$ cat src/rtl/stack_ctrl_if.sv
// Command/stack/result signal bundle for stack_ctrl.
// The slave modport is the controller; the master modport is whoever drives commands and models the stack.
interface stack_ctrl_if #(
  parameter int DATA_W = 32
);
  logic              cmd_valid;
  logic              cmd_ready;
  logic [2:0]        cmd_op;
  logic [DATA_W-1:0] cmd_data;
  logic              stk_push;
  logic              stk_pop;
  logic [DATA_W-1:0] stk_data;
  logic [DATA_W-1:0] stk_top;
  logic [DATA_W-1:0] stk_top_m1;
  logic              stk_full;
  logic              stk_empty;
  logic [5:0]        stk_ptr;
  logic [DATA_W-1:0] result;
  logic              result_valid;
  logic              error;
  logic              busy;

  modport slave (
    input  cmd_valid, cmd_op, cmd_data, stk_top, stk_top_m1, stk_full, stk_empty, stk_ptr,
    output cmd_ready, stk_push, stk_pop, stk_data, result, result_valid, error, busy
  );

  modport master (
    output cmd_valid, cmd_op, cmd_data, stk_top, stk_top_m1, stk_full, stk_empty, stk_ptr,
    input  cmd_ready, stk_push, stk_pop, stk_data, result, result_valid, error, busy
  );
endinterface

$ cat src/rtl/stack_ctrl.sv
// Stack-machine command sequencer: turns one accepted command into pop/push strobes
// on an external stack and reports a registered result with an error flag.
module stack_ctrl #(
  parameter int DATA_W = 32
) (
  input logic         clk,
  input logic         rst,
  stack_ctrl_if.slave bus
);

  localparam logic [2:0] OP_PUSH = 3'b000;
  localparam logic [2:0] OP_POP  = 3'b001;
  localparam logic [2:0] OP_ADD  = 3'b010;
  localparam logic [2:0] OP_SUB  = 3'b011;
  localparam logic [2:0] OP_AND  = 3'b100;
  localparam logic [2:0] OP_OR   = 3'b101;
  localparam logic [2:0] OP_DUP  = 3'b110;
  localparam logic [2:0] OP_CLR  = 3'b111;

  typedef enum logic [2:0] {IDLE, POP_A, POP_B, PUSH, CLR, DONE} state_t;

  state_t            state;
  state_t            next_state;
  logic [2:0]        op_q;
  logic [DATA_W-1:0] data_q;
  logic [DATA_W-1:0] a_q;
  logic [DATA_W-1:0] b_q;
  logic              accept;
  logic              fault;
  logic [DATA_W-1:0] res_val;

  // Modulo-2^W arithmetic: carry and borrow simply fall off the top.
  function automatic logic [DATA_W-1:0] alu(input logic [2:0] op,
                                            input logic [DATA_W-1:0] a,
                                            input logic [DATA_W-1:0] b);
    case (op)
      OP_ADD:  return a + b;
      OP_SUB:  return a - b;
      OP_AND:  return a & b;
      OP_OR:   return a | b;
      default: return '0;
    endcase
  endfunction

  assign accept = bus.cmd_valid && bus.cmd_ready;

  always_comb begin
    fault = 1'b0;
    case (bus.cmd_op)
      OP_PUSH:                        fault = bus.stk_full;
      OP_POP:                         fault = bus.stk_empty;
      OP_DUP:                         fault = bus.stk_full || bus.stk_empty;
      OP_ADD, OP_SUB, OP_AND, OP_OR:  fault = (bus.stk_ptr < 6'd2);
      default:                        fault = 1'b0;
    endcase
  end

  // Operand capture at accept; A is the entry below the top, B is the top.
  always_ff @(posedge clk) begin
    if (accept) begin
      op_q   <= bus.cmd_op;
      data_q <= bus.cmd_data;
      a_q    <= bus.stk_top_m1;
      b_q    <= bus.stk_top;
    end
  end

  always_comb begin
    case (op_q)
      OP_PUSH:        res_val = data_q;
      OP_POP, OP_DUP: res_val = b_q;
      OP_CLR:         res_val = '0;
      default:        res_val = alu(op_q, a_q, b_q);
    endcase
  end

  always_ff @(posedge clk or posedge rst) begin
    if (rst) state <= IDLE;
    else     state <= next_state;
  end

  always_comb begin
    next_state = state;
    case (state)
      IDLE: begin
        if (accept) begin
          if (fault) next_state = DONE;
          else begin
            case (bus.cmd_op)
              OP_PUSH, OP_DUP: next_state = PUSH;
              OP_CLR:          next_state = CLR;
              default:         next_state = POP_A;
            endcase
          end
        end
      end
      POP_A:   next_state = (op_q == OP_POP) ? DONE : POP_B;
      POP_B:   next_state = PUSH;
      PUSH:    next_state = DONE;
      CLR:     next_state = bus.stk_empty ? DONE : CLR;
      DONE:    next_state = IDLE;
      default: next_state = IDLE;
    endcase
  end

  // Gating cmd_ready with rst keeps it low for the whole reset window even though state sits in IDLE.
  always_comb begin
    bus.cmd_ready    = (state == IDLE) && !rst;
    bus.busy         = (state != IDLE);
    bus.result_valid = (state == DONE);
    bus.stk_push     = (state == PUSH);
    bus.stk_pop      = (state == POP_A) || (state == POP_B) || ((state == CLR) && !bus.stk_empty);
    bus.stk_data     = (state == PUSH) ? res_val : '0;
  end

  // Result and error are loaded on the edge entering DONE and held until the next DONE.
  always_ff @(posedge clk or posedge rst) begin
    if (rst) begin
      bus.result <= '0;
      bus.error  <= 1'b0;
    end else if (accept && fault) begin
      bus.result <= '0;
      bus.error  <= 1'b1;
    end else if ((state != IDLE) && (state != DONE) && (next_state == DONE)) begin
      bus.result <= res_val;
      bus.error  <= 1'b0;
    end
  end

endmodule

$ cat src/flat_wrapper.sv
// flat-port wrapper written by rule: the top's interface ports become plain ports
module stack_ctrl_flat 
#(
  parameter int DATA_W = 32
)
  (clk, rst, bus_cmd_valid, bus_cmd_op, bus_cmd_data, bus_stk_top, bus_stk_top_m1, bus_stk_full, bus_stk_empty, bus_stk_ptr, bus_cmd_ready, bus_stk_push, bus_stk_pop, bus_stk_data, bus_result, bus_result_valid, bus_error, bus_busy);
  stack_ctrl_if #(.DATA_W(DATA_W)) bus_i ();
  input logic clk;
  input logic rst;
  input wire logic [$bits(bus_i.cmd_valid)-1:0] bus_cmd_valid;
  input wire logic [$bits(bus_i.cmd_op)-1:0] bus_cmd_op;
  input wire logic [$bits(bus_i.cmd_data)-1:0] bus_cmd_data;
  input wire logic [$bits(bus_i.stk_top)-1:0] bus_stk_top;
  input wire logic [$bits(bus_i.stk_top_m1)-1:0] bus_stk_top_m1;
  input wire logic [$bits(bus_i.stk_full)-1:0] bus_stk_full;
  input wire logic [$bits(bus_i.stk_empty)-1:0] bus_stk_empty;
  input wire logic [$bits(bus_i.stk_ptr)-1:0] bus_stk_ptr;
  output wire logic [$bits(bus_i.cmd_ready)-1:0] bus_cmd_ready;
  output wire logic [$bits(bus_i.stk_push)-1:0] bus_stk_push;
  output wire logic [$bits(bus_i.stk_pop)-1:0] bus_stk_pop;
  output wire logic [$bits(bus_i.stk_data)-1:0] bus_stk_data;
  output wire logic [$bits(bus_i.result)-1:0] bus_result;
  output wire logic [$bits(bus_i.result_valid)-1:0] bus_result_valid;
  output wire logic [$bits(bus_i.error)-1:0] bus_error;
  output wire logic [$bits(bus_i.busy)-1:0] bus_busy;
  assign bus_i.cmd_valid = bus_cmd_valid;
  assign bus_i.cmd_op = bus_cmd_op;
  assign bus_i.cmd_data = bus_cmd_data;
  assign bus_i.stk_top = bus_stk_top;
  assign bus_i.stk_top_m1 = bus_stk_top_m1;
  assign bus_i.stk_full = bus_stk_full;
  assign bus_i.stk_empty = bus_stk_empty;
  assign bus_i.stk_ptr = bus_stk_ptr;
  assign bus_cmd_ready = bus_i.cmd_ready;
  assign bus_stk_push = bus_i.stk_push;
  assign bus_stk_pop = bus_i.stk_pop;
  assign bus_stk_data = bus_i.stk_data;
  assign bus_result = bus_i.result;
  assign bus_result_valid = bus_i.result_valid;
  assign bus_error = bus_i.error;
  assign bus_busy = bus_i.busy;
  stack_ctrl #(.DATA_W(DATA_W)) u_core (.clk(clk), .rst(rst), .bus(bus_i));
endmodule
$ cat config.mk
export PLATFORM = ihp-sg13g2
export DESIGN_NAME = stack_ctrl_flat
export DESIGN_NICKNAME = d
export VERILOG_FILES = /design/src/rtl/stack_ctrl_if.sv /design/src/rtl/stack_ctrl.sv /design/src/flat_wrapper.sv
export SDC_FILE = /design/constraint.sdc
export NUM_CORES = 1
export LEC_CHECK = 0
export ABC_AREA = 0
export BUFFER_PORTS_ARGS = -buffer_cell sg13g2_buf_2
export CAP_MARGIN = 20
export CORE_MARGIN = 20
export CORE_UTILIZATION = 35
export DETAILED_ROUTE_END_ITERATION = 7
export HOLD_SLACK_MARGIN = 0.06
export PLACE_DENSITY = 0.65
export SYNTH_ARGS = -nofsm -noshare
export SYNTH_HDL_FRONTEND = slang
export SYNTH_SLANG_ARGS = --single-unit
export TNS_END_PERCENT = 20
$ cat constraint.sdc
create_clock -name clk -period 2.9 [get_ports clk]
set_input_delay 0.145 -clock clk [delete_from_list [all_inputs] [get_ports clk]]
set_output_delay 0.145 -clock clk [all_outputs]
set_load 0.1 [all_outputs]
==> run metrics, run 1 <==
cell taking the most area after synthesis=dfrbpq_1; Req. time, crit path=2.76 ns; Max Slew Vio Count=0; Die W=269 um; slowest CP cell=and4_2; synthesis-to-layout area growth=44.8%; boundary pin count=180; Power Dens Cells=582 nW/um2; Final Util=between 50% and 60%; CP max stage delay=approximately 0.22 ns; Max Used Layer=Metal5; Rows=59; CP Launch Type=register; initial antenna violation count=0; total congestion overflow=0; clock sink count=135; largest net degree at the start of global routing=17; Layout fillers=slightly below 3000; Root Driver=buf_8; Post-DP HPWL=around 39 mm; WL Metal4=2.63 mm; status=finished with violations; WL/cell=about 26 um; DRC=0; simple-gate share of the synthesized area=21.9%; setup TNS=-6.24 ns; vias in the first global route=between 10000 and 15000; most frequent cell after synthesis=o21ai_1; Unique masters post-synth=36; WHS=roughly 0.12 ns; CP top delay family=simple AND/OR/NAND/NOR gates; Initial Utilization=36.0%; Peak VDD IR=15.1 mV; Synth Warn #=1; Design Area, Final=26600 um2; wire length on Metal2=roughly 27 mm; post-synthesis sequential area ratio=36.1%; 1st-iter DRT viols=682; mux contribution to synthesized area=7.12%; Die Y=269 um; Critical Path Sink Type=output port; pins over their fanout limit=1; RSZ-0062 raised after global routing=yes; Max transition margin=78.4%; xor and xnor area share after synthesis=7.28%; drt total wl=50.6 mm; final estimated routing congestion in global placement=0.517; Synth Instances=1286; Post-synth top cells=o21ai_1 (146), dfrbpq_1 (135), buf_1 (113), nor2_1 (111), nand2_1 (107); TritonCTS clock tree=done; crit path buf inv count=6; Clock Latency Late Sink=0.38 ns; final setup margin=-0.606 ns; Post-DP Area=22600 um2; 1st-pass router iterations=5; Ant. Diodes=0; clock skew=0.00777 ns; All-Layer GR Usage=9.11%; share of cells above drive strength 1=18.4%; Seq cells post-synth=roughly 140; H-tree levels=5; largest family of logic cells by synthesized area=simple AND/OR/NAND/NOR gates; crit path cell chain=nor4_2 > buf_4 > and4_2 > nand3_1 > a221oi_1 > buf_2 > or2_1 > nand4_1 > a21oi_1 > a221oi_1 > buf_2 > o21ai_1 > nand3_1 > a221oi_1 > buf_2 > nor4_2 > or4_1 > nor4_2 > a221oi_1 > buf_2 > nor2_2 > buf_16; nets=2021; failing checks=fanout limit, setup timing; dominant synthesized flop cell=dfrbpq_1; Critical Path Fanout Max=6; die area=72300 um2; Bufs on Longest Clock Path=3; Critical Path AT=3.36 ns; Via Count=approximately 11000; leakage power=1730 nW; Pwr Total=15.5 mW; actual slew at the worst max-slew pin=around 0.54 ns; first-pass GRT wire length=78.1 mm; Detail Route Antenna Nets=0; Peak Freq=0.285 GHz; compound-gate portion of the synthesized area=19.4%; synthesized area=18300 um2; Tap Cells=0; Hold Vio Cnt, Final=0; clock period minus worst slack=3.51 ns; HP Class=in -> reg; DR WL Metal3=about 21 mm; # setup viols final=23; # port buffers=178; core area=51000 um2; WS Path Type=reg -> out; synth top area cells=dfrbpq_1 (36%), o21ai_1 (7.2%), mux2_1 (7.1%); Final period util=121%; TritonCTS buffer count=49; syn_area_per_cell=14.3 um2; clock-pin transition on the worst setup and hold timing paths=0.03 ns; max_cap viols=0; Vias/cell=5.90; post-synth top area share=36.1%
flip-flops by register name (all words and copies together) (netlist names):
signal,flops
u_core.bus.result,32
u_core.state,3
u_core.bus.error,1
u_core.a_q,32
u_core.b_q,32
u_core.op_q,3
u_core.data_q,32
final cells by class:
cell class	count	area, um2	area share, %
multi-input cells	960	10500	39.4
repair buffers	622	6970	26.2
flip-flops and latches	135	6620	24.9
clock buffers	49	1500	5.66
tie cells	99	719	2.71
inverters	44	241	0.909
clock inverters	7	38.1	0.143
routing by layer:
metal	vias to the layer above	track usage (%)
Metal1	5777	-
Metal2	5138	23.5
Metal3	390	13.6
Metal4	4	0.422
Metal5	-	0
power breakdown:
group          internal [mW]  total [mW]  switching (mW)
combinational           3.72        8.82            5.09
sequential              3.73        4.27           0.538
clock                   1.64        2.37           0.730
total                   9.09        15.5            6.36
worst register-to-register path, delay by kind of cell (launching register included):
family / cells / stage delay (ns)
buf+inv: 8 / 0.82
compound gates: 8 / 0.93
flops: 1 / 0.18
xor+xnor: 1 / 0.13
simple gates: 7 / 0.98
per-stage QoR:
stage                     worst slack (ns)  cells
after global routing                -0.863   1916
after floorplan                     -0.197   1384
after global placement              -0.215   1713
after CTS                           -0.539   1918
after detailed placement            -0.383   1713
final                               -0.606   1916
path summary, 6_finish.rpt:
| kind | from | endpoint | slack (ns) | depth (start not counted) |
|---|---|---|---|---|
| max reg2reg | u_core.b_q[0] | u_core.bus.result[29] | -0.26 | 24 |
| max | u_core.b_q[0] | bus_stk_data[31] | -0.61 | 22 |
| max in group asynchronous | rst | u_core.bus.result[14] | 1.76 | 5 |
| min | bus_cmd_valid | u_core.state[1] | 0.12 | 4 |
| min in group asynchronous | rst | u_core.bus.result[2] | 0.47 | 3 |
| min reg2reg | u_core.bus.result[13] | u_core.bus.result[13] | 0.29 | 2 |
cells by family after synthesis:
| logic type | after synthesis |
|---|---|
| AND/OR/NAND/NOR | 452 |
| AO/OA/AOI/OAI | 344 |
| buffers and inverters | 190 |
| flip-flops | 135 |
| XOR/XNOR | 92 |
| multiplexers | 72 |
| other | 1 |
repair_timing:
| action | CTS | global route |
|---|---|---|
| endpoints found under the setup margin | 28 | 37 |
| gates resized for setup | 67 | 24 |
| hold buffers | 102 | 0 |
| hold endpoints to repair | 103 | 0 |
| setup buffers | 49 | 14 |
| pin swaps | 57 | 43 |
cells in the final DEF (no fill, tap or decap), types with 20 or more instances in the layout:
master         count
mux2_1            72
a21o_1            22
buf_8             41
dfrbpq_1         132
nand2_1          104
a21oi_1           72
nor3_1            28
a221oi_1          51
dlygate4sd3_1    102
nand4_1           20
tiehi             99
a22oi_1           47
nand3_1           36
inv_1             50
buf_16            40
nor2_1            89
xor2_1            22
nor2_2            24
o21ai_1          146
buf_2            194
and2_1            35
xnor2_1           70
buf_1            276
(Power assumes the default switching activity.)
==> run 2: changes to the inputs <==
Settings changed: CORE_ASPECT_RATIO set to 0.8.
==> run 2 against run 1 <==
Cell area grew 1.0%. Largest cell class unchanged. The run still ends with fanout limit, setup timing unresolved. Worst setup slack got worse by 0.039 ns. Critical path depth grew 1. Power rose by 1.4%. Clock skew rose by 0.0016 ns. Critical endpoint unchanged. Global-route usage about the same.
==> run metrics, run 2 (same netlist as run 1, synthesis figures left out) <==
initial antenna violation count=0 (unchanged); FF/Latch Area=6620 um2 (about the same); clock-pin transition on the worst setup and hold timing paths=0.03 ns (about the same); cells on worst reg2reg path=30 (+25%); Initial Utilization=35.9% (-0.14 points); die area=72400 um2 (+0.16%); Max transition margin=81.7% (+3.3 points); RSZ-0062 raised after global routing=yes; share of cells above drive strength 1=17.8% (-0.53 points); DR WL Metal3=21.8 mm (+4.3%); Die W=296 um (+10%); core area=51200 um2 (+0.40%); Critical Path AT=3.40 ns (+0.04 ns); area of the multi-input gates=10500 um2 (about the same); WL/cell=26.2 um (-0.87%); Placed Instances=1718 (+0.29%); synthesis-to-layout area growth=46.2%; Vias/cell=5.82 (-1.3%); Via Count=11357 (+0.42%); HP Class=in -> async; DRC=0 (unchanged); Detail Route Antenna Nets=0 (unchanged); Final Util=52.4% (+0.32 points); 1st-iter DRT viols=653 (-4.3%); setup TNS=-8.66 ns (-2.42 ns); leakage power=1740 nW (+0.37%); Ant. Diodes=0 (unchanged); clock skew=0.00935 ns (+0.00158 ns); Tap Cells=0 (unchanged); nets=2055 (+1.7%); post-place setup slack=-0.358 ns (+0.0251 ns); All-Layer GR Usage=9.10% (-0.011 points); final setup margin=-0.646 ns (-0.0392 ns); Critical Path Fanout Max=8 (+2); clock sink count=135 (unchanged); Hold Vio Cnt, Final=0 (unchanged); Post-DP HPWL=39.9 mm (+1.1%); Peak VDD IR=15.2 mV (+0.49%); vias in the first global route=11191 (-1.3%); Critical Path Sink Type=output port; final estimated routing congestion in global placement=0.531 (+2.7%); Rows=53 (-10%); TritonCTS clock tree=done; Root Driver=buf_8; Power Dens Cells=584 nW/um2 (+0.41%); Non-Filler Instances=1950 (+1.8%); pins over their fanout limit=1 (unchanged); Req. time, crit path=2.76 ns (about the same); 1st-pass router iterations=5 (unchanged); total congestion overflow=0 (unchanged); failing checks=fanout limit, setup timing; max_cap viols=0 (unchanged); internal reg-to-reg setup slack=-0.60 ns (-0.34 ns); drt total wl=51.0 mm (+0.89%); Bufs on Longest Clock Path=3 (unchanged); WHS=0.113 ns (-0.0109 ns); CP Launch Type=register; TritonCTS buffer count=49 (unchanged); # setup viols final=29 (+26%); WS Path Type=reg -> out; commonest non-fill, non-tap cell in the layout=buf_1; Layout fillers=2862 (-1.9%); Final period util=122% (+1.4 points); largest net degree at the start of global routing=17 (unchanged); Die Y=245 um (-9.0%); commonest non-fill, non-tap cells in the layout=buf_1 (317), buf_2 (197), o21ai_1 (146), dfrbpq_1 (131), nand2_1 (106); clock period minus worst slack=3.55 ns (+0.0392 ns); H-tree levels=5 (unchanged); Clock Latency Late Sink=0.38 ns (about the same); wire length on Metal2=26.7 mm (-1.1%); boundary pin count=180 (unchanged); first-pass GRT wire length=77.2 mm (-1.1%); Reg2Reg Launch Point=u_core.b_q[1]; WL Metal4=2.45 mm (-6.7%); status=finished with violations; reg-to-reg endpoint=u_core.bus.result[29]; Peak Freq=0.282 GHz (-1.1%); # port buffers=178 (unchanged); actual slew at the worst max-slew pin=0.458 ns (-0.0835 ns); Max Slew Vio Count=0 (unchanged)
==> run 2: cell count changes in the layout (fill, tap and decap cells not counted), sizes merged <==
cell	previous run	this run
buf	569	605
dlygate4sd3	102	100
==> run 2: through the flow <==
| stage | cell area (um2) | power (mW) |
|---|---|---|
| floorplan | 19100 | 9.92 |
| global placement | 22700 | 12.2 |
| detailed placement | 22700 | 12.4 |
| CTS | 26500 | 15.3 |
| global route | 26800 | 16.6 |
| finish | 26800 | 15.7 |
==> run 2: layer usage <==
metal	up-vias	share of wire [%]	track usage [%]
Metal1	5836	-	-
Metal2	5126	52	22.6
Metal3	387	43	14.3
Metal4	8	4.8	0.559
Metal5	-	0.11	0
==> run 2: repair_timing <==
| action | 4_1_cts | 5_1_grt |
|---|---|---|
| pin swaps | 43 | 59 |
| endpoints found under the setup margin | 29 | 37 |
| gates cloned | 0 | 0 |
| hold buffers | 100 | 0 |
| hold endpoints to repair | 100 | 0 |
| resized for setup | 38 | 39 |
| setup buffers | 63 | 29 |
==> run 2: worst max path at each step <==
stage | startpoint | endpoint | slack [ns] | depth (start not counted)
after floorplan | u_core.b_q[5] | bus_stk_data[31] | -0.20 | 22
after global placement | u_core.b_q[6] | bus_stk_data[31] | -0.26 | 19
after detailed placement | u_core.b_q[6] | bus_stk_data[31] | -0.36 | 19
after CTS | u_core.b_q[0] | bus_stk_data[31] | -0.64 | 22
after global routing | u_core.b_q[8] | bus_stk_data[31] | -0.95 | 21
final | u_core.b_q[2] | bus_stk_data[31] | -0.65 | 23
==> run 2: area by class of cell <==
type / instances / share of cell area (%)
Clock buffer: 49 / 5.61
Sequential cell: 135 / 24.7
Tie cell: 99 / 2.68
Inverter: 44 / 0.899
Multi-Input combinational cell: 960 / 39.0
Timing Repair Buffer: 656 / 27.0
Clock inverter: 7 / 0.142
==> run 2: critical path, stage by stage, from the launching register on <==
cell	delay (ns)
dfrbpq_2	0.18
nor4_2	0.13
buf_2	0.14
buf_2	0.09
buf_8	0.08
nand2_1	0.11
o21ai_1	0.14
xnor2_1	0.14
xor2_1	0.17
nand4_1	0.16
buf_2	0.12
nor3_2	0.08
a221oi_1	0.09
buf_2	0.11
o21ai_1	0.04
nand3_1	0.14
a221oi_1	0.18
buf_2	0.15
nor4_2	0.06
or4_1	0.22
nor4_2	0.11
a221oi_1	0.14
nor2_2	0.13
buf_16	0.12
==> run 2: where the power goes <==
part | total (mW) | internal, mW | switching (mW)
combinational | 9.05 | 3.80 | 5.25
sequential | 4.25 | 3.73 | 0.526
clock | 2.37 | 1.64 | 0.728
total | 15.7 | 9.17 | 6.50
